Note: the PDK is modified. The flow below ran on IHP SG13G2 with a modified .lib file, in which the cells' delays, pin capacitances and power were randomly rescaled. The results are therefore not those of the original IHP SG13G2. The other PDK files (.lef, .gds, wire RC) are unchanged.

## src/rtl/sw_adder_pkg.sv

```systemverilog
// Shared types and constants for the switch accumulator and its button debouncers.
`timescale 1ns/1ps

package sw_adder_pkg;

    // Debouncer states: stable low, candidate rise, stable high, candidate fall
    typedef enum logic [1:0] {
        S_LOW  = 2'd0,
        S_RISE = 2'd1,
        S_HIGH = 2'd2,
        S_FALL = 2'd3
    } db_state_e;

    // Values of the display-select switch
    localparam logic DISP_ACC = 1'b0;
    localparam logic DISP_SW  = 1'b1;

    // Width of a counter that must hold values up to cycles-1
    function automatic int unsigned cnt_width(input int unsigned cycles);
        return (cycles > 1) ? $clog2(cycles) : 1;
    endfunction

endpackage

```

## src/rtl/btn_debounce.sv

```systemverilog
// Push-button synchroniser and debouncer. Emits a one-cycle pulse once a rising level has
// been stable for DEBOUNCE_CYCLES consecutive synchronised samples.
`timescale 1ns/1ps

module btn_debounce
    import sw_adder_pkg::*;
#(
    parameter int unsigned DEBOUNCE_CYCLES = 250000
) (
    input  logic clk,
    input  logic rst,
    input  logic btn_raw,
    output logic pulse
);

    localparam int unsigned    CntW    = cnt_width(DEBOUNCE_CYCLES);
    localparam logic [CntW-1:0] CntLast = CntW'(DEBOUNCE_CYCLES - 1);

    logic            sync1_q, sync2_q;
    db_state_e       state_q, state_d;
    logic [CntW-1:0] cnt_q, cnt_d;
    logic            pulse_q, pulse_d;

    // Next-state logic; the sample that leaves a stable state counts as the first stable sample
    always_comb begin
        state_d = state_q;
        cnt_d   = cnt_q;
        pulse_d = 1'b0;
        unique case (state_q)
            S_LOW: begin
                if (sync2_q) begin
                    state_d = S_RISE;
                    cnt_d   = CntW'(1);
                end
            end
            S_RISE: begin
                if (!sync2_q) begin
                    state_d = S_LOW;
                    cnt_d   = '0;
                end else if (cnt_q == CntLast) begin
                    state_d = S_HIGH;
                    cnt_d   = '0;
                    pulse_d = 1'b1;
                end else begin
                    cnt_d = cnt_q + CntW'(1);
                end
            end
            S_HIGH: begin
                if (!sync2_q) begin
                    state_d = S_FALL;
                    cnt_d   = CntW'(1);
                end
            end
            S_FALL: begin
                if (sync2_q) begin
                    state_d = S_HIGH;
                    cnt_d   = '0;
                end else if (cnt_q == CntLast) begin
                    state_d = S_LOW;
                    cnt_d   = '0;
                end else begin
                    cnt_d = cnt_q + CntW'(1);
                end
            end
            default: begin
                state_d = S_LOW;
                cnt_d   = '0;
            end
        endcase
    end

    // Synchroniser, FSM state, counter and registered pulse
    always_ff @(posedge clk) begin
        if (rst) begin
            sync1_q <= 1'b0;
            sync2_q <= 1'b0;
            state_q <= S_LOW;
            cnt_q   <= '0;
            pulse_q <= 1'b0;
        end else begin
            sync1_q <= btn_raw;
            sync2_q <= sync1_q;
            state_q <= state_d;
            cnt_q   <= cnt_d;
            pulse_q <= pulse_d;
        end
    end

    assign pulse = pulse_q;

endmodule

```

## src/rtl/sw_accum_adder.sv

```systemverilog
// Switch adder with button-stepped accumulator, add/subtract, sticky overflow and LED display.
// Define SW_ACCUM_SAT_EN for saturating arithmetic; otherwise the accumulator wraps.
`timescale 1ns/1ps

module sw_accum_adder
    import sw_adder_pkg::*;
#(
    parameter int unsigned WIDTH           = 3,
    parameter int unsigned ACC_W           = 7,
    parameter int unsigned DEBOUNCE_CYCLES = 250000
) (
    input  logic               clk,
    input  logic               rst,
    input  logic [2*WIDTH+1:0] sw,
    input  logic               btn_step,
    input  logic               btn_clr,
    output logic [ACC_W:0]     led
);

    logic [WIDTH-1:0] num1, num2;
    logic             sub, disp_sel;
    logic [WIDTH:0]   sum;
    logic [ACC_W-1:0] sum_ext;
    logic [ACC_W:0]   add_full, sub_full;
    logic             step_pulse, clr_pulse;

    logic [ACC_W-1:0] acc_q, acc_d;
    logic             ovf_q, ovf_d;
    logic [ACC_W:0]   led_q, led_d;

    assign num1     = sw[WIDTH-1:0];
    assign num2     = sw[2*WIDTH-1:WIDTH];
    assign sub      = sw[2*WIDTH];
    assign disp_sel = sw[2*WIDTH+1];

    assign sum      = {1'b0, num1} + {1'b0, num2};
    assign sum_ext  = ACC_W'(sum);
    // Top bit is carry for add, borrow for subtract
    assign add_full = {1'b0, acc_q} + {1'b0, sum_ext};
    assign sub_full = {1'b0, acc_q} - {1'b0, sum_ext};

    btn_debounce #(
        .DEBOUNCE_CYCLES(DEBOUNCE_CYCLES)
    ) u_step_db (
        .clk    (clk),
        .rst    (rst),
        .btn_raw(btn_step),
        .pulse  (step_pulse)
    );

    btn_debounce #(
        .DEBOUNCE_CYCLES(DEBOUNCE_CYCLES)
    ) u_clr_db (
        .clk    (clk),
        .rst    (rst),
        .btn_raw(btn_clr),
        .pulse  (clr_pulse)
    );

    // Accumulator update; clear takes priority over a coincident step
    always_comb begin
        acc_d = acc_q;
        ovf_d = ovf_q;
        if (clr_pulse) begin
            acc_d = '0;
            ovf_d = 1'b0;
        end else if (step_pulse) begin
`ifdef SW_ACCUM_SAT_EN
            if (sub) begin
                if (sub_full[ACC_W]) begin
                    acc_d = '0;
                    ovf_d = 1'b1;
                end else begin
                    acc_d = sub_full[ACC_W-1:0];
                end
            end else begin
                if (add_full[ACC_W]) begin
                    acc_d = '1;
                    ovf_d = 1'b1;
                end else begin
                    acc_d = add_full[ACC_W-1:0];
                end
            end
`else
            if (sub) begin
                acc_d = sub_full[ACC_W-1:0];
                ovf_d = ovf_q | sub_full[ACC_W];
            end else begin
                acc_d = add_full[ACC_W-1:0];
                ovf_d = ovf_q | add_full[ACC_W];
            end
`endif
        end
    end

    // Display mux: raw operands or overflow flag plus accumulator
    always_comb begin
        led_d = {ovf_q, acc_q};
        if (disp_sel == DISP_SW) begin
            led_d = (ACC_W+1)'({num2, num1});
        end
    end

    // State and display registers
    always_ff @(posedge clk) begin
        if (rst) begin
            acc_q <= '0;
            ovf_q <= 1'b0;
            led_q <= '0;
        end else begin
            acc_q <= acc_d;
            ovf_q <= ovf_d;
            led_q <= led_d;
        end
    end

    assign led = led_q;

endmodule
```

## config.mk

```make
export PLATFORM = ihp-sg13g2
export DESIGN_NAME = sw_accum_adder
export DESIGN_NICKNAME = d
export VERILOG_FILES = /design/src/rtl/sw_adder_pkg.sv /design/src/rtl/btn_debounce.sv /design/src/rtl/sw_accum_adder.sv
export SDC_FILE = /design/constraint.sdc
export NUM_CORES = 1
export LEC_CHECK = 0
export ABC_AREA = 0
export BUFFER_PORTS_ARGS = -buffer_cell sg13g2_buf_2
export CORE_UTILIZATION = 56
export CTS_BUF_LIST = sg13g2_buf_4
export CTS_CLUSTER_DIAMETER = 60
export DETAILED_ROUTE_END_ITERATION = 10
export LIB_FILES = /design/modified/sg13g2_stdcell_typ_1p20V_25C.lib
export PLACE_DENSITY = 0.79
export SETUP_SLACK_MARGIN = 0.05
export SLEW_MARGIN = 15
export SYNTH_ARGS = -nofsm -noshare
export SYNTH_HDL_FRONTEND = slang
export SYNTH_SLANG_ARGS = --single-unit
```

## constraint.sdc

```tcl
create_clock -name clk -period 1.9 [get_ports clk]
set_input_delay 0.19 -clock clk [delete_from_list [all_inputs] [get_ports clk]]
set_output_delay 0.19 -clock clk [all_outputs]
set_load 0.005 [all_outputs]
```

## ihp-sg13g2_excerpts/config.mk

```make
# From ihp-sg13g2/config.mk (excerpt)
# A value set with ?= is a default, which the design's own settings replace.
export DONT_USE_CELLS += \
sg13g2_lgcp_1 \
sg13g2_sighold \
sg13g2_slgcp_1 \
sg13g2_dfrbp_2
export CORE_MARGIN ?= 17.5
export PLACE_DENSITY ?= 0.65
export MIN_ROUTING_LAYER    ?= Metal2
export MAX_ROUTING_LAYER    ?= Metal5
```

## ihp-sg13g2_excerpts/tech.lef

```lef
# From ihp-sg13g2/lef/sg13g2_tech.lef (excerpt)
LAYER Metal1
  TYPE ROUTING ;
  DIRECTION HORIZONTAL ;
  PITCH 0.42 ;
  WIDTH 0.16 ;
END Metal1
LAYER Metal2
  TYPE ROUTING ;
  DIRECTION VERTICAL ;
  PITCH 0.48 ;
  WIDTH 0.20 ;
END Metal2
LAYER Metal3
  TYPE ROUTING ;
  DIRECTION HORIZONTAL ;
  PITCH 0.42 ;
  WIDTH 0.20 ;
END Metal3
LAYER Metal4
  TYPE ROUTING ;
  DIRECTION VERTICAL ;
  PITCH 0.48 ;
  WIDTH 0.20 ;
END Metal4
LAYER Metal5
  TYPE ROUTING ;
  DIRECTION HORIZONTAL ;
  PITCH 0.42 ;
  WIDTH 0.20 ;
END Metal5
# From ihp-sg13g2/lef/sg13g2_stdcell.lef (excerpt)
SITE CoreSite
  CLASS CORE ;
  SIZE 0.48 BY 3.78 ;
END CoreSite
```

## ihp-sg13g2_excerpts/setRC.tcl

```tcl
# From ihp-sg13g2/setRC.tcl (excerpt)
# Resistance in kohm and capacitance in pF, per um of wire. Final timing uses extracted values instead.
set_layer_rc -layer Metal2 -resistance 2.53519E-03 -capacitance 1.69121E-04
set_layer_rc -layer Metal3 -resistance 1.54329E-03 -capacitance 1.82832E-04
set_layer_rc -layer Metal4 -resistance 6.31424E-04 -capacitance 1.66454E-04
set_layer_rc -layer Metal5 -resistance 6.84051E-04 -capacitance 8.57431E-05
set_wire_rc -signal -resistance 2.07259E-03 -capacitance 1.73072E-04
set_wire_rc -clock -resistance 2.48603E-03 -capacitance 1.44812E-04
```

## ihp-sg13g2_excerpts/modified/cells.lib

```liberty
/* modified .lib (not the original values) */
/* An excerpt, not the whole library; the values are the modified ones that the flow read. Cells:
   for some kinds of gate, the type with the most instances after synthesis (run 1). It also covers
   part of the worst setup path after synthesis (run 1). Some of that path's arcs have their delay
   table, with only the index points near the path's slews and loads. Where several tables fit an
   arc's edges, the slowest sets its delay; tables that set no delay on this path are left out. The
   other tables are samples, cut to their first index points. Other cells, attributes and tables are
   omitted. */
/* /design/modified/sg13g2_stdcell_typ_1p20V_25C.lib (modified) */
library (sg13g2_stdcell_typ_1p20V_25C) {
  delay_model : table_lookup;
  capacitive_load_unit (1,pf);
  leakage_power_unit : "1pW";
  time_unit : "1ns";
  voltage_unit : "1V";
  nom_voltage : 1.2;
  power_lut_template (POWER_7x7ds1) {
    variable_1 : input_transition_time;
    variable_2 : total_output_net_capacitance;
  }
  lu_table_template (TIMING_DELAY_7x7ds1) {
    variable_1 : input_net_transition;
    variable_2 : total_output_net_capacitance;
  }
  power_lut_template (passive_POWER_7x1ds1) {
    variable_1 : input_transition_time;
  }
  cell (sg13g2_a21o_1) {
    area : 12.7008;
    pin (X) {
      direction : "output";
      function : "((A1*A2)+B1)";
      timing () {
        related_pin : "B1";
        timing_sense : positive_unate;
        timing_type : combinational;
        when : "(A1 * !A2)";
        cell_fall (TIMING_DELAY_7x7ds1) {
          index_1 ("0.0966, 0.174");
          index_2 ("0.001, 0.0234");
          values ( \
            "0.214463, 0.328186", \
            "0.255777, 0.372159" \
          );
        }
      }
    }
    pin (A1) {
      direction : "input";
      capacitance : 0.00203818;
    }
    pin (A2) {
      direction : "input";
      capacitance : 0.00210551;
    }
    pin (B1) {
      direction : "input";
      capacitance : 0.00197372;
    }
  }
  cell (sg13g2_a21oi_1) {
    area : 9.072;
    cell_leakage_power : 60.6728;
    pin (Y) {
      direction : "output";
      function : "!((A1*A2)+B1)";
    }
    pin (A1) {
      direction : "input";
      capacitance : 0.00226044;
    }
    pin (A2) {
      direction : "input";
      capacitance : 0.00228712;
    }
    pin (B1) {
      direction : "input";
      capacitance : 0.00215872;
    }
  }
  cell (sg13g2_and3_1) {
    area : 12.7008;
    cell_leakage_power : 152.528;
    pin (X) {
      direction : "output";
      function : "(A*B*C)";
      timing () {
        related_pin : "A";
        timing_sense : positive_unate;
        timing_type : combinational;
        cell_rise (TIMING_DELAY_7x7ds1) {
          index_1 ("0.0186, 0.0966, 0.174");
          index_2 ("0.001, 0.0234");
          values ( \
            "0.0952944, 0.175438", \
            "0.129002, 0.209687", \
            "0.15354, 0.235852" \
          );
        }
      }
    }
    pin (A) {
      direction : "input";
      capacitance : 0.00192715;
    }
    pin (B) {
      direction : "input";
      capacitance : 0.00191095;
    }
    pin (C) {
      direction : "input";
      capacitance : 0.00191708;
    }
  }
  cell (sg13g2_buf_1) {
    area : 7.2576;
    cell_leakage_power : 95.9758;
    pin (X) {
      direction : "output";
      function : "A";
      timing () {
        related_pin : "A";
        timing_sense : positive_unate;
        timing_type : combinational;
        cell_rise (TIMING_DELAY_7x7ds1) {
          index_1 ("0.0186, 0.0966");
          index_2 ("0.001, 0.0234, 0.039");
          values ( \
            "0.0695813, 0.161441, 0.222447", \
            "0.116164, 0.208919, 0.270025" \
          );
        }
      }
    }
    pin (A) {
      direction : "input";
      capacitance : 0.00258026;
    }
  }
  cell (sg13g2_dfrbpq_1) {
    area : 48.9888;
    cell_leakage_power : 444.149;
    pin (Q) {
      direction : "output";
      function : "IQ";
      timing () {
        related_pin : "CLK";
        timing_sense : non_unate;
        timing_type : rising_edge;
        cell_rise (TIMING_DELAY_7x7ds1) {
          index_1 ("0.0186, 0.0966, 0.174");
          index_2 ("0.001, 0.0234, 0.039");
          values ( \
            "0.157875, 0.223772, 0.267521", \
            "0.195822, 0.262299, 0.306165", \
            "0.221748, 0.288102, 0.331958" \
          );
        }
      }
    }
    pin (CLK) {
      direction : "input";
      capacitance : 0.00301895;
      internal_power () {
        rise_power (passive_POWER_7x1ds1) {
          index_1 ("0.0186, 0.0966");
          values ( \
            "0.00994212, 0.00959445" \
          );
        }
      }
    }
    pin (D) {
      direction : "input";
      capacitance : 0.00154739;
    }
    pin (RESET_B) {
      direction : "input";
      capacitance : 0.00554446;
    }
    ff (IQ,IQN) {
      clear : "RESET_B'";
      clocked_on : "CLK";
      next_state : "D";
    }
  }
  cell (sg13g2_inv_1) {
    area : 5.4432;
    cell_leakage_power : 47.2524;
    pin (Y) {
      direction : "output";
      function : "!(A)";
      timing () {
        related_pin : "A";
        timing_sense : negative_unate;
        timing_type : combinational;
        cell_rise (TIMING_DELAY_7x7ds1) {
          index_1 ("0.0186, 0.0966, 0.174");
          index_2 ("0.001, 0.0234, 0.039");
          values ( \
            "0.0298188, 0.123101, 0.185799", \
            "0.0577584, 0.1847, 0.249896", \
            "0.071716, 0.233493, 0.306294" \
          );
        }
      }
    }
    pin (A) {
      direction : "input";
      capacitance : 0.0031542;
    }
  }
  cell (sg13g2_mux2_1) {
    area : 18.144;
    cell_leakage_power : 236.485;
    pin (X) {
      direction : "output";
      function : "(!S*A0)+(S*A1)";
      timing () {
        related_pin : "A0";
        timing_sense : positive_unate;
        timing_type : combinational;
        cell_rise (TIMING_DELAY_7x7ds1) {
          index_1 ("0.0186, 0.0966");
          index_2 ("0.001, 0.0234, 0.039");
          values ( \
            "0.0940926, 0.1782, 0.231068", \
            "0.136389, 0.220893, 0.273875" \
          );
        }
      }
    }
    pin (A0) {
      direction : "input";
      capacitance : 0.00250249;
    }
    pin (A1) {
      direction : "input";
      capacitance : 0.00259615;
    }
    pin (S) {
      direction : "input";
      capacitance : 0.00454528;
    }
  }
  cell (sg13g2_nand2_1) {
    area : 7.2576;
    cell_leakage_power : 43.0602;
    pin (Y) {
      direction : "output";
      function : "!(A*B)";
    }
    pin (A) {
      direction : "input";
      capacitance : 0.0031168;
    }
    pin (B) {
      direction : "input";
      capacitance : 0.00321637;
    }
  }
  cell (sg13g2_nand2b_1) {
    area : 9.072;
    pin (Y) {
      direction : "output";
      function : "!(!A_N*B)";
      timing () {
        related_pin : "A_N";
        timing_sense : positive_unate;
        timing_type : combinational;
        cell_rise (TIMING_DELAY_7x7ds1) {
          index_1 ("0.174, 0.3294");
          index_2 ("0.001, 0.0234");
          values ( \
            "0.1299, 0.21121", \
            "0.166058, 0.250101" \
          );
        }
      }
    }
    pin (A_N) {
      direction : "input";
      capacitance : 0.00242155;
    }
    pin (B) {
      direction : "input";
      capacitance : 0.0032674;
    }
  }
  cell (sg13g2_nor2_1) {
    area : 7.2576;
    cell_leakage_power : 71.3142;
    pin (Y) {
      direction : "output";
      function : "!(A+B)";
      internal_power () {
        related_pin : "B";
        rise_power (POWER_7x7ds1) {
          index_1 ("0.0186, 0.0966");
          index_2 ("0.001, 0.0234");
          values ( \
            "0.00276967, 0.00328771", \
            "0.00266624, 0.00297364" \
          );
        }
      }
    }
    pin (A) {
      direction : "input";
      capacitance : 0.00240214;
    }
    pin (B) {
      direction : "input";
      capacitance : 0.00230606;
    }
  }
  cell (sg13g2_nor4_2) {
    area : 21.7728;
    pin (Y) {
      direction : "output";
      function : "!(A+B+C+D)";
      timing () {
        related_pin : "C";
        timing_sense : negative_unate;
        timing_type : combinational;
        cell_rise (TIMING_DELAY_7x7ds1) {
          index_1 ("0.0966, 0.174");
          index_2 ("0.001, 0.0468");
          values ( \
            "0.206145, 0.702806", \
            "0.234633, 0.746281" \
          );
        }
      }
    }
    pin (A) {
      direction : "input";
      capacitance : 0.00454952;
    }
    pin (B) {
      direction : "input";
      capacitance : 0.00451656;
    }
    pin (C) {
      direction : "input";
      capacitance : 0.00448093;
    }
    pin (D) {
      direction : "input";
      capacitance : 0.00437184;
    }
  }
  cell (sg13g2_o21ai_1) {
    area : 9.072;
    cell_leakage_power : 111.443;
    pin (Y) {
      direction : "output";
      function : "!((A1+A2)*B1)";
      timing () {
        related_pin : "B1";
        timing_sense : negative_unate;
        timing_type : combinational;
        when : "(!A1 * A2)";
        cell_rise (TIMING_DELAY_7x7ds1) {
          index_1 ("0.0186, 0.0966, 0.174");
          index_2 ("0.001, 0.0234");
          values ( \
            "0.0387927, 0.153717", \
            "0.0739882, 0.217939", \
            "0.0925182, 0.271506" \
          );
        }
      }
      internal_power () {
        related_pin : "B1";
        rise_power (POWER_7x7ds1) {
          index_1 ("0.0186, 0.0966, 0.174");
          index_2 ("0.001, 0.0234");
          values ( \
            "0.00271004, 0.00353186", \
            "0.00246462, 0.00315416", \
            "0.00270189, 0.00292268" \
          );
        }
      }
    }
    pin (A1) {
      direction : "input";
      capacitance : 0.00296696;
    }
    pin (A2) {
      direction : "input";
      capacitance : 0.00293973;
    }
    pin (B1) {
      direction : "input";
      capacitance : 0.00282447;
    }
  }
  cell (sg13g2_or3_1) {
    area : 12.7008;
    cell_leakage_power : 109.731;
    pin (X) {
      direction : "output";
      function : "(A+B+C)";
      timing () {
        related_pin : "A";
        timing_sense : positive_unate;
        timing_type : combinational;
        cell_rise (TIMING_DELAY_7x7ds1) {
          index_1 ("0.0186, 0.0966, 0.174");
          index_2 ("0.001, 0.0234");
          values ( \
            "0.0987713, 0.202261", \
            "0.161326, 0.26542", \
            "0.203856, 0.30962" \
          );
        }
      }
    }
    pin (A) {
      direction : "input";
      capacitance : 0.00223104;
    }
    pin (B) {
      direction : "input";
      capacitance : 0.00217376;
    }
    pin (C) {
      direction : "input";
      capacitance : 0.00206665;
    }
  }
  cell (sg13g2_tiehi) {
    area : 7.2576;
    cell_leakage_power : 40.6463;
    pin (L_HI) {
      direction : "output";
      function : "1";
    }
  }
  cell (sg13g2_xnor2_1) {
    area : 14.5152;
    pin (Y) {
      direction : "output";
      function : "!(A^B)";
      timing () {
        related_pin : "A";
        timing_sense : non_unate;
        timing_type : combinational;
        cell_fall (TIMING_DELAY_7x7ds1) {
          index_1 ("0.174, 0.3294, 0.6408");
          index_2 ("0.001, 0.0234");
          values ( \
            "0.0997795, 0.220903", \
            "0.126758, 0.27578", \
            "0.161862, 0.361894" \
          );
        }
      }
    }
    pin (A) {
      direction : "input";
      capacitance : 0.00590288;
    }
    pin (B) {
      direction : "input";
      capacitance : 0.00534273;
    }
  }
  cell (sg13g2_xor2_1) {
    area : 14.5152;
    cell_leakage_power : 99.8012;
    pin (X) {
      direction : "output";
      function : "(A^B)";
    }
    pin (A) {
      direction : "input";
      capacitance : 0.00603253;
    }
    pin (B) {
      direction : "input";
      capacitance : 0.00539239;
    }
  }
}
```

The following results are with the modified .lib, not the original.
Word-level counts from Yosys, hierarchy flattened
Index checks and enable logic that the tools add are counted.
{ "totals": {"rom_bits": 0, "ramBits": 0, "out_inout_bits": 8, "word_cells": 82, "input_bits": 12, "memories": 0, "reg_bits": 62, "latchBits": 0} }
{ "classes": {"bitwise_logic": 6, "shift": 0, "mux": 31, "n_addsub": 5, "eq_ne": 16, "n_reduce_logical": 10, "magnitude_cmp": 0, "div_mod_pow": 0, "mul": 0} }
{ "op_table": {"columns": ["cell", "n"], "rows": [
  ["18-bit two-way mux", 10],
  ["18-bit one-hot mux with 4 select lines", 2],
  ["18-bit by 1-bit adder with 18-bit output, second input constant", 2],
  ["18-bit equality test, second input constant", 2],
  ["2-bit two-way mux", 12],
  ["2-bit one-hot mux with 4 select lines", 2],
  ["7-bit by 4-bit adder with 8-bit output", 1],
  ["2-bit equality test, second input constant", 4],
  ["4-bit AND reduction", 2],
  ["7-bit by 4-bit subtractor with 8-bit output", 1],
  ["7-bit two-way mux", 1],
  ["6-bit two-way mux", 1],
  ["3-bit by 1-bit inequality test with 1-bit output, second input constant", 2],
  ["3-bit inequality test, second input constant", 2],
  ["3-bit OR reduction", 2],
  ["3-bit by 3-bit adder with 4-bit output", 1],
  ["2-bit by 1-bit equality test with 1-bit output, second input constant", 2],
  ["2-bit zero test", 2],
  ["2-bit by 1-bit inequality test with 1-bit output, second input constant", 2],
  ["2-bit inequality test, second input constant", 2],
  ["1-bit NOT", 4],
  ["2-bit AND reduction", 2],
  ["2-bit OR reduction", 2],
  ["1-bit two-way mux", 3],
  ["1-bit bitwise OR", 2]
]} }

Depth between registers and ports, before layout
Gate-level depths: netlist (run 1).
{ "depth": {"depth_word": 4, "mapped_depth": 10, "ltp_nobuf": 8} }

Hierarchy
From an unflattened synthesis (run 1), not the netlist that was laid out.
{ "unflattened": {"hier_cells": 444, "hier_area_um2": 6725.5} }
{ "modules_own_cells": {"columns": ["module", "cells_per_inst", "seq_area_each_um2", "area_per_inst_um2", "n_inst"], "rows": [
  ["btn_debounce", 157, 1126.7, 2411.1, 2],
  ["sw_accum_adder", 130, 783.8, 1903.2, 1]
]} }

Least setup slack after synthesis (run 1)
OpenSTA, ideal clock, no wires.
{ "synth_timing": {"path_type": "input to register", "start": "input sw[0]", "end": "register acc_q[5]", "setup_ns": 0.125, "t_required_ns": 1.775, "slack_ns": -0.119, "cell_stages": 8, "path_buffers": 0, "arrival_ns": 1.894, "path_cell_list": "a21o_1 > o21ai_1 > xnor2_1 > a21o_1 > a221oi_1 > nor3_1 > nor4_2 > nand2b_1"} }
{ "synth_between": {"elab_chain_len": 3, "word_cells_on_any_way": 4, "cone_classes": "3 x add/sub; 1 x mux"} }
{ "synth_lines": {"columns": ["element", "line_no", "rtl"], "rows": [
  ["from (decl)", "sw_accum_adder.sv:14", "input logic [2*WIDTH+1:0] sw,"],
  ["3-bit by 3-bit adder with 4-bit output (*)", "sw_accum_adder.sv:36", "assign sum = {1'b0, num1} + {1'b0, num2};"],
  ["7-bit by 4-bit adder with 8-bit output or 7-bit by 4-bit subtractor with 8-bit output (tied branches)", "sw_accum_adder.sv:39, sw_accum_adder.sv:40", null],
  ["7-bit two-way mux (*)", "sw_accum_adder.sv:85", "if (sub) begin"],
  ["to (signal assigned)", "sw_accum_adder.sv:107", "acc_q <= '0;"],
  ["to (signal assigned)", "sw_accum_adder.sv:111", "acc_q <= acc_d;"],
  ["to (decl)", "sw_accum_adder.sv:27", "logic [ACC_W-1:0] acc_q, acc_d;"]
]} }
Mark *: on every way between the ends. The rest lies on a longest branch, timed or not.
A chain may end at the register's enable or synchronous reset.

Worst setup path after layout (run 1)
{ "layout_timing": {"start": "register acc_q[0]", "end": "register acc_q[4]"} }
{ "layout_between": {"elab_chain_len": 2, "word_cells_on_any_way": 3, "cone_classes": "2 x add/sub; 1 x mux"} }
{ "layout_lines": {"columns": ["element", "line_no"], "rows": [
  ["7-bit by 4-bit adder with 8-bit output or 7-bit by 4-bit subtractor with 8-bit output (tied branches)", "sw_accum_adder.sv:39, sw_accum_adder.sv:40"],
  ["7-bit two-way mux (*)", "sw_accum_adder.sv:85"]
]} }
Marks and branches as above.

Use of the excerpt's cells after synthesis (run 1)
{ "synth_cells_by_type": {"columns": ["cell", "n", "total_area_um2"], "rows": [
  ["dfrbpq_1", 62, 3037.3],
  ["nor2_1", 51, 370.1],
  ["o21ai_1", 34, 308.4],
  ["nand2_1", 34, 246.8],
  ["a21oi_1", 33, 299.4],
  ["inv_1", 17, 92.5],
  ["and3_1", 16, 203.2],
  ["buf_1", 16, 116.1],
  ["xor2_1", 14, 203.2],
  ["nand2b_1", 11, 99.8],
  ["xnor2_1", 8, 116.1],
  ["a21o_1", 7, 88.9],
  ["nor4_2", 2, 43.5],
  ["or3_1", 2, 25.4],
  ["mux2_1", 1, 18.1],
  ["tiehi", 1, 7.3],
  ["other types (16)", 84, 883.3],
  ["total", 393, 6159.5]
]} }

Slew, load and delay along the worst setup path after synthesis (run 1)
OpenSTA, ideal clock, no wires.
{ "synth_launch": {"path_type": "input to register", "port_arrival_ns": 0.1900} }
{ "synth_path_arcs": {"columns": ["cell", "arc", "edges", "in_slew_ns", "load_cap_pF", "arc_delay_ns", "t_out_ns"], "rows": [
  ["a21o_1", "A2 to X", "fall to fall", 0.0000, 0.0028, 0.1717, 0.3617],
  ["o21ai_1", "B1 to Y", "fall to rise", 0.0466, 0.0106, 0.1050, 0.4667],
  ["xnor2_1", "A to Y", "rise to fall", 0.2061, 0.0192, 0.2084, 0.6751],
  ["a21o_1", "B1 to X", "fall to fall", 0.1517, 0.0041, 0.2598, 0.9348],
  ["a221oi_1", "B1 to Y", "fall to rise", 0.0583, 0.0099, 0.3314, 1.2663],
  ["nor3_1", "A to Y", "rise to fall", 0.3404, 0.0073, 0.2448, 1.5111],
  ["nor4_2", "C to Y", "fall to rise", 0.1713, 0.0024, 0.2499, 1.7610],
  ["nand2b_1", "A_N to Y", "rise to rise", 0.1776, 0.0015, 0.1327, 1.8936]
]} }
{ "synth_path_end": {"arrival_ns": 1.8936, "t_required_ns": 1.7746, "slack_ns": -0.1191} }

The following results are with the modified .lib, not the original.
==> flow_summary.yaml, run 1 <==
outcome:
  status: "finished, violations left"
  violations: "fanout limit, setup timing"
cells_and_area:
  instances_no_fill: 543
  drive_gt1_frac: 0.118
  nNetsFinal: 542
  finalInstanceArea_um2: 7460
  syn_to_final_growth_pct: 21.1
  antenna_cells: 0
setup_path:
  setup.worst_path.end_class: "register"
  reg2reg_slack_ns: -0.18
  critPathKind: "reg -> reg"
  worstPathRequired_ns: 2.19
  worst_setup_path_start_kind: "register"
  arrival_ns: 2.37
  r2r_cells: 11
  reg2reg_from: "acc_q[0]"
  rr_endpoint: "acc_q[4]"
  crit_path_max_fanout: 4
cts:
  clock_latency_ns: 0.43
  cts_root_buf: "buf_4"
  numCtsBuffers: 17
  cts_max_path_buffers: 2
  cts_tree: "built"
  clkTransAtPathRegs_ns: 0.06
  cts_htree_levels: 4
  cts.sinks: 62
power:
  cellLeakagePower_nw: 170
  clkPwrFrac: 0.289
  p_switching_mw: 0.445
  ir_drop_mv: 3.36
  powerDensity_nw_per_um2: 330
  seqPwrFrac: 0.649
  switching_share: 0.181
  power.internal_mw: 2.01
  p_comb_frac: 0.062
detailed_routing:
  drtPass1Iterations: 4
  vias_per_cell: 5.61
  wl_per_cell_um: 18.4
  drt_iter0_drc: 195
  drcViolationCount: 0
  ant_nets: 0
  vias: 3047
  drt-total-wl_um: 10000
synth:
  synth.yosys.warnings: 1
  synth_cell_types: 32
  synth-main-ff-cell: "dfrbpq_1"
  syn-cell-area_um2: 6160
  yosysSeqAreaShare: 0.493
  synth.largest_area_cell: "dfrbpq_1"
  synthTopCellsByArea: "dfrbpq_1 (49%), nor2_1 (6.0%), o21ai_1 (5.0%), a21oi_1 (4.9%), nand2_1 (4.0%)"
  syn_area_per_cell_um2: 15.7
  ys_ff_latch: 62
  yosysTopAreaCellShare: 0.493
  syn_inst: 393
place:
  portBuffers: 19
  dpl.hpwl_um: 7270
  placed_area_um2: 6950
  place_inst: 495
  pre_cts_ws_ns: -0.508
  gp_congestion: 0.455
global_routing:
  grt_pass1_wl_um: 16600
  overflow: 0
  grt_use_total: 0.0730
  antenna_found_initial: 0
  grt_max_degree: 17
  first_global_vias: 3027
floorplan:
  io_pins: 20
  nWellTaps: 0
  die_h_um: 140
  start_util: 0.579
  rows: 27
  die_x_um: 140
  die-area_um2: 19600
  core_um2: 10600
sta:
  finClkSkew_ns: 0.00615
  tns_ns: -0.606
  maxSlewHeadroom: 0.874
  final_max_slew_viol_count: 0
  final-hold-violation-count: 0
  fmax_mhz: 481
  min_period_ns: 2.08
  fin_crit_sh: 1.09
  fin_ws_ns: -0.179
  rsz0062_at_grt: "yes"
  setup_viol: 5
  worstMarginPinSlew_ns: 0.316
  drv_fanout: 1
min_path:
  min_from: "sw[7]"
  hp-class: "in -> reg"
  holdPathEnd: "led[0]"
  hold_depth: 3
flow_run:
  cap_violations: 0
==> layout by cell type (no fill, tap or decap), types with 15 or more instances in the layout <==
cell type | Yosys | routed
nor2_1 | 51 | 51
inv_1 | 17 | 32
nand3_1 | 15 | 15
buf_2 | 1 | 23
tiehi | 1 | 62
dfrbpq_1 | 62 | 55
buf_1 | 16 | 48
buf_4 | 0 | 18
o21ai_1 | 34 | 34
nand2_1 | 34 | 34
a21oi_1 | 33 | 31
==> cells by family (layout without fill, tap and decap cells) <==
family / count (synthesis) / count (layout) / synth area share
XOR/XNOR: 22 / 22 / 0.0518
buffers and inverters: 34 / 123 / 0.0353
flip-flops: 62 / 62 / 0.493
AO/OA/AOI/OAI: 86 / 86 / 0.136
other: 1 / 62 / 0.00118
AND/OR/NAND/NOR: 187 / 187 / 0.280
multiplexers: 1 / 1 / 0.00295
==> power groups by stage <==
stage | Combinational, mW | Sequential (mW) | Clock (mW)
2_1_floorplan | 0.0915 | 1.62 | 0
3_3_place_gp | 0.136 | 1.62 | 0
3_5_place_dp | 0.139 | 1.62 | 0
4_1_cts | 0.143 | 1.59 | 0.737
5_1_grt | 0.170 | 1.59 | 0.800
6_report | 0.151 | 1.60 | 0.712
==> critical path, cell delays in order (launching register included) <==
cell      delay, ns
dfrbpq_2       0.21
a21o_1         0.13
nand3_1        0.10
a221oi_1       0.27
buf_2          0.21
a22oi_1        0.13
a21o_1         0.27
buf_1          0.13
o21ai_1        0.08
buf_1          0.16
nand3_1        0.10
a21oi_1        0.15
==> synth_stat cells, drive strengths merged (3+ instances only) <==
cell and count:
and3 16, and4 5, o21ai 34, nand4 10
a21o 7, nor2 51, nand3 15, nand2b 11
or2 3, nor3 7, a22oi 9, nor4 8
inv 17, nand2 34, xor2 14, dfrbpq 62
a21oi 34, nor2b 8, buf 17, nand3b 5
and2 11, xnor2 8
==> stage by stage <==
step	power, mW	hold slack, ns	util
2_1_floorplan	1.72	0.256	-
3_3_place_gp	1.76	0.288	0.654
3_5_place_dp	1.76	0.278	0.654
4_1_cts	2.47	0.0533	0.691
5_1_grt	2.56	0.0685	0.702
6_report	2.46	0.0831	0.702
==> registers in the layout, indices dropped and copies added (netlist names) <==
name	cells
u_step_db.sync2_q	1
u_clr_db.state_q	2
u_step_db.sync1_q	1
u_step_db.pulse	1
u_step_db.cnt_q	18
led	8
u_clr_db.pulse	1
u_clr_db.sync2_q	1
u_clr_db.sync1_q	1
acc_q	7
u_clr_db.cnt_q	18
u_step_db.state_q	2
ovf_q	1
==> how the worst max path moves through the flow <==
stage | from | to | slack, ns | cells past startpoint
after global routing | acc_q[0] | acc_q[6] | -0.36 | 10
after global placement | sw[0] | ovf_q | -0.33 | 9
after detailed placement | sw[0] | ovf_q | -0.51 | 9
after floorplan | sw[0] | acc_q[6] | -0.09 | 8
final | acc_q[0] | acc_q[4] | -0.18 | 11
after CTS | acc_q[0] | ovf_q | -0.14 | 9
==> final cells by class <==
type	count	area, um^2
fillers	513	3170
flip-flops and latches	62	3050
multi-input cells	296	2930
repair buffers	74	604
tie cells	62	450
clock buffers	17	247
inverters	17	92.5
clock inverters	15	81.6
==> layer usage <==
layer,global-route usage,vias to the layer above,wire [um]
Metal1,-,1629,-
Metal2,0.188,1316,5430
Metal3,0.109,100,4040
Metal4,0.00525,2,536
Metal5,0,-,11
==> what timing repair did <==
item | CTS | global route
pin swaps | 8 | 11
hold buffers | 2 | 0
endpoints found under the hold margin | 2 | 0
endpoints found under the setup margin | 5 | 20
setup buffers | 2 | 12
gates resized for setup | 3 | 12
(Power assumes the default switching activity.)
==> inputs of run 2 (changes only) <==
==> constraint.sdc (replaced) <==
create_clock -name clk -period 1.9 [get_ports clk]
set_input_delay 0.285 -clock clk [delete_from_list [all_inputs] [get_ports clk]]
set_output_delay 0.285 -clock clk [all_outputs]
set_load 0.005 [all_outputs]
The following results are with the modified .lib, not the original.
==> run 2 against run 1 <==
Routed wire length grew 0.55%. Sequential power barely moved. Highest routed layer unchanged. Clock skew is 0.0046 ns higher. Combinational power fell by 3%. Critical endpoint is now ovf_q. First-iteration DRC count is 2.1% lower. Clock power hardly changed. Critical path type unchanged. Largest cell class unchanged. The run still ends with fanout limit, setup timing unresolved. Count of clock-buffer cells in the layout did not move.
==> flow_summary.yaml, run 2 (synthesis gave the netlist of run 1 again) <==
outcome:
  status: "finished, violations left"
  violations: "fanout limit, setup timing"
cts:
  clkTransAtPathRegs_ns: 0.06
  cts_max_path_buffers: 2
  numCtsBuffers: 17
  cts_root_buf: "buf_4"
  holdBufCountCts: 0
  cts_tree: "built"
  clock_latency_ns: 0.44
  cts.sinks: 62
  cts_htree_levels: 4
cells_and_area:
  finalInstanceArea_um2: 7410
  nNetsFinal: 534
  antenna_cells: 0
  syn_to_final_growth_pct: 20.3
  drive_gt1_frac: 0.133
  final_common_cell: "tiehi"
  layout_common_cells: "tiehi (62), dfrbpq_1 (54), nor2_1 (51)"
detailed_routing:
  vias: 2984
  ant_nets: 0
  drt_iter0_drc: 191
  drt-total-wl_um: 10100
  vias_per_cell: 5.59
  drtPass1Iterations: 5
  wl_per_cell_um: 18.9
  drcViolationCount: 0
power:
  power.total_mw: 2.45
  powerDensity_nw_per_um2: 331
  cellLeakagePower_nw: 171
  ir_drop_mv: 3.02
sta:
  maxSlewHeadroom: 0.869
  rsz0062_at_grt: "yes"
  final_max_slew_viol_count: 0
  worstMarginPinSlew_ns: 0.328
  finClkSkew_ns: 0.0107
  drv_fanout: 1
  fin_crit_sh: 1.11
  setup_viol: 4
  min_period_ns: 2.10
  whs_ns: 0.0828
  fmax_mhz: 476
  final-hold-violation-count: 0
  fin_ws_ns: -0.201
global_routing:
  grt_max_degree: 17
  antenna_found_initial: 0
  grtUsagemetal3: 0.103
  grt-busiest-layer: "Metal2"
  grtUsagemetal4: 0.00334
  overflow: 0
  grt_pass1_wl_um: 16800
  grt_use_total: 0.0754
  first_global_vias: 2848
  grt_use_metal2: 0.209
place:
  portBuffers: 19
  placed_area_um2: 6920
  gp_congestion: 0.455
  pre_cts_ws_ns: -0.524
  dpl.hpwl_um: 7410
floorplan:
  nWellTaps: 0
  die_x_um: 140
  start_util: 0.579
  rows: 27
  core_um2: 10600
  die-area_um2: 19600
  io_pins: 20
  die_h_um: 140
setup_path:
  crit_buf_inv: 1
  worst_setup_path_start_kind: "register"
  setup.worst_path.end_class: "register"
  arrival_ns: 2.40
  crit_path_max_fanout: 4
  path_cells: "a21o_1, nand3_1, a221oi_1, buf_2, o21ai_1, a21o_1, nor3_2, a21oi_1, a21oi_2"
  cpMostUsedCell: "a21o_1"
  worstPathRequired_ns: 2.20
  cp_top_family: "compound AO/OA/AOI/OAI gates"
  slowest_stage: "a21o_1"
  critPathKind: "reg -> reg"
  slowest_delay_ns: 0.30
flow_run:
  cap_violations: 0
min_path:
  hp-class: "in -> reg"
[run 2: path summary, 6_finish.rpt]
| path | start | to | slack, ns | cells after the start |
|---|---|---|---|---|
| setup / recovery | acc_q[0] | ovf_q | -0.20 | 9 |
| hold / removal | btn_clr | u_clr_db.sync1_q | 0.08 | 2 |
| setup reg to reg | acc_q[0] | ovf_q | -0.20 | 9 |
| hold reg to reg | ovf_q | led[7] | 0.30 | 1 |
[run 2: timing repair]
action,CTS,global route
endpoints found under the setup margin,6,21
pin swaps,9,8
gates resized for setup,7,14
setup buffers,5,7
[run 2: routing by layer]
metal	routed length, um	share of wire
Metal5	2	0.00020
Metal4	431	0.043
Metal3	3910	0.39
Metal2	5730	0.57
[run 2: cell type report]
type / count / area (um^2)
fillers: 513 / 3220
flip-flops and latches: 62 / 3050
multi-input cells: 296 / 2950
repair buffers: 66 / 543
tie cells: 62 / 450
clock buffers: 17 / 247
inverters: 17 / 94.3
clock inverters: 14 / 76.2
[run 2: report_power, final]
part / switching, mW / internal, mW
clock network: 0.353 / 0.358
registers: 0.00599 / 1.59
logic: 0.0848 / 0.0616
[run 2: per-stage QoR]
| step | std cells | setup TNS, ns | utilization |
|---|---|---|---|
| after detailed placement | 491 | -2.14 | 0.651 |
| after global routing | 534 | -1.45 | 0.697 |
| after global placement | 491 | -1.74 | 0.651 |
| after floorplan | 454 | -0.596 | - |
| final | 534 | -0.565 | 0.697 |
| after CTS | 527 | -0.531 | 0.689 |
==> inputs of run 3 (changes only) <==
Settings changed: CORE_UTILIZATION 56 to 50, PLACE_DENSITY 0.79 to 0.71, SKIP_CTS_REPAIR_TIMING from default to 1.
The following results are with the modified .lib, not the original.
==> run 3 against run 2 <==
The flow still finishes with violations (fanout limit, setup timing). Largest cell class unchanged. Final cell count rose by 1.9%. Sequential power barely moved. Highest routed layer is now Metal4. Combinational power rose by 5%.
==> flow_summary.yaml, run 3 (synthesis gave the netlist of run 1 again) <==
detailed_routing:
  ant_nets: 0
  drcViolationCount: 0
  metal2_length_um: 6060
  drtPass1Iterations: 4
  metal4_length_um: 212
  drt-total-wl_um: 10300
  wl_per_cell_um: 18.9
  wl_metal3_um: 3990
  drt_iter0_drc: 220
  vias: 2987
  vias_per_cell: 5.49
setup_path:
  r2r_cells: 8
  reg2reg_slack_ns: -0.22
  setup.worst_path.end_class: "register"
  worstPathRequired_ns: 2.19
  rr_endpoint: "ovf_q"
  arrival_ns: 2.41
  worst_setup_path_start_kind: "register"
  reg2reg_from: "acc_q[0]"
  critPathKind: "reg -> reg"
  crit_path_max_fanout: 5
floorplan:
  die_x_um: 146
  die-area_um2: 21300
  core_um2: 11700
  rows: 28
  start_util: 0.527
  nWellTaps: 0
  die_h_um: 146
  io_pins: 20
cells_and_area:
  finalInstanceArea_um2: 7480
  drive_gt1_frac: 0.125
  layout_common_cells: "tiehi (62), dfrbpq_1 (57), buf_1 (49)"
  fillers: 619
  antenna_cells: 0
  final_common_cell: "tiehi"
  nNetsFinal: 543
  finish.utilization: 0.640
  syn_to_final_growth_pct: 21.4
outcome:
  violations: "fanout limit, setup timing"
  status: "finished, violations left"
power:
  powerDensity_nw_per_um2: 332
  cellLeakagePower_nw: 211
  ir_drop_mv: 3.87
  power.total_mw: 2.48
sta:
  rsz0062_at_grt: "yes"
  fin_crit_sh: 1.12
  finClkSkew_ns: 0.0150
  final-hold-violation-count: 0
  fin_ws_ns: -0.219
  fmax_mhz: 472
  worstMarginPinSlew_ns: 0.371
  min_period_ns: 2.12
  drv_fanout: 1
  final_max_slew_viol_count: 0
  setup_viol: 5
  maxSlewHeadroom: 0.852
flow_run:
  cap_violations: 0
global_routing:
  overflow: 0
  grt_pass1_wl_um: 16800
  grt_max_degree: 17
  antenna_found_initial: 0
  first_global_vias: 2826
  grt_use_total: 0.0682
cts:
  cts.sinks: 62
  cts_tree: "built"
  cts_max_path_buffers: 2
  clock_latency_ns: 0.44
  clkTransAtPathRegs_ns: 0.07
  cts_root_buf: "buf_4"
  numCtsBuffers: 17
  cts_htree_levels: 4
place:
  portBuffers: 19
  dpl.hpwl_um: 7370
  placed_area_um2: 7000
  gp_congestion: 0.446
min_path:
  hold_depth: 2
  holdPathEnd: "u_clr_db.sync1_q"
  min_from: "btn_clr"
  hp-class: "in -> reg"
[run 3: metrics by stage]
stage               hold WS [ns]  worst slack (ns)  setup TNS, ns  cells
floorplan                  0.256            -0.183         -0.596    454
global placement           0.284            -0.427          -1.66    499
detailed placement         0.279            -0.511          -2.03    499
CTS                       0.0505            -0.335          -1.11    531
global route              0.0337            -0.408          -1.64    544
finish                    0.0713            -0.219         -0.865    544
[run 3: area by class of cell]
type,instances,area (um^2),share of cell area
Inverter,17,92.5,0.0124
Multi-Input combinational cell,296,2950,0.395
Clock inverter,15,81.6,0.0109
Sequential cell,62,3050,0.408
Timing Repair Buffer,75,606,0.0811
Tie cell,62,450,0.0602
Clock buffer,17,247,0.0330
[run 3: where the power goes]
| group | internal, mW | switching [mW] |
|---|---|---|
| Clock | 0.359 | 0.371 |
| Sequential | 1.59 | 0.00645 |
| Combinational | 0.0666 | 0.0863 |
[run 3: worst max path at each step]
stage | startpoint | to | slack (ns) | cells past startpoint
6_report | acc_q[0] | ovf_q | -0.22 | 8
5_1_grt | acc_q[0] | acc_q[4] | -0.41 | 9
4_1_cts | acc_q[0] | ovf_q | -0.33 | 8
3_5_place_dp | sw[0] | ovf_q | -0.51 | 9
3_3_place_gp | sw[0] | ovf_q | -0.43 | 9
2_1_floorplan | sw[0] | acc_q[6] | -0.18 | 8
[run 3: routing by layer]
layer / vias to the layer above / part of all wire / GRT usage
Metal4: 0 / 0.021 / 0
Metal3: 54 / 0.39 / 0.0960
Metal2: 1295 / 0.59 / 0.189
Metal1: 1638 / - / -
Metal5: - / 0 / 0
[run 3: worst max-delay path: stages (launching register included)]
cell	delay [ns]
dfrbpq_2	0.23
a21o_1	0.14
nand3_1	0.09
a221oi_1	0.42
a22oi_1	0.21
a21o_1	0.33
nor3_2	0.22
a21oi_1	0.18
a21oi_1	0.16
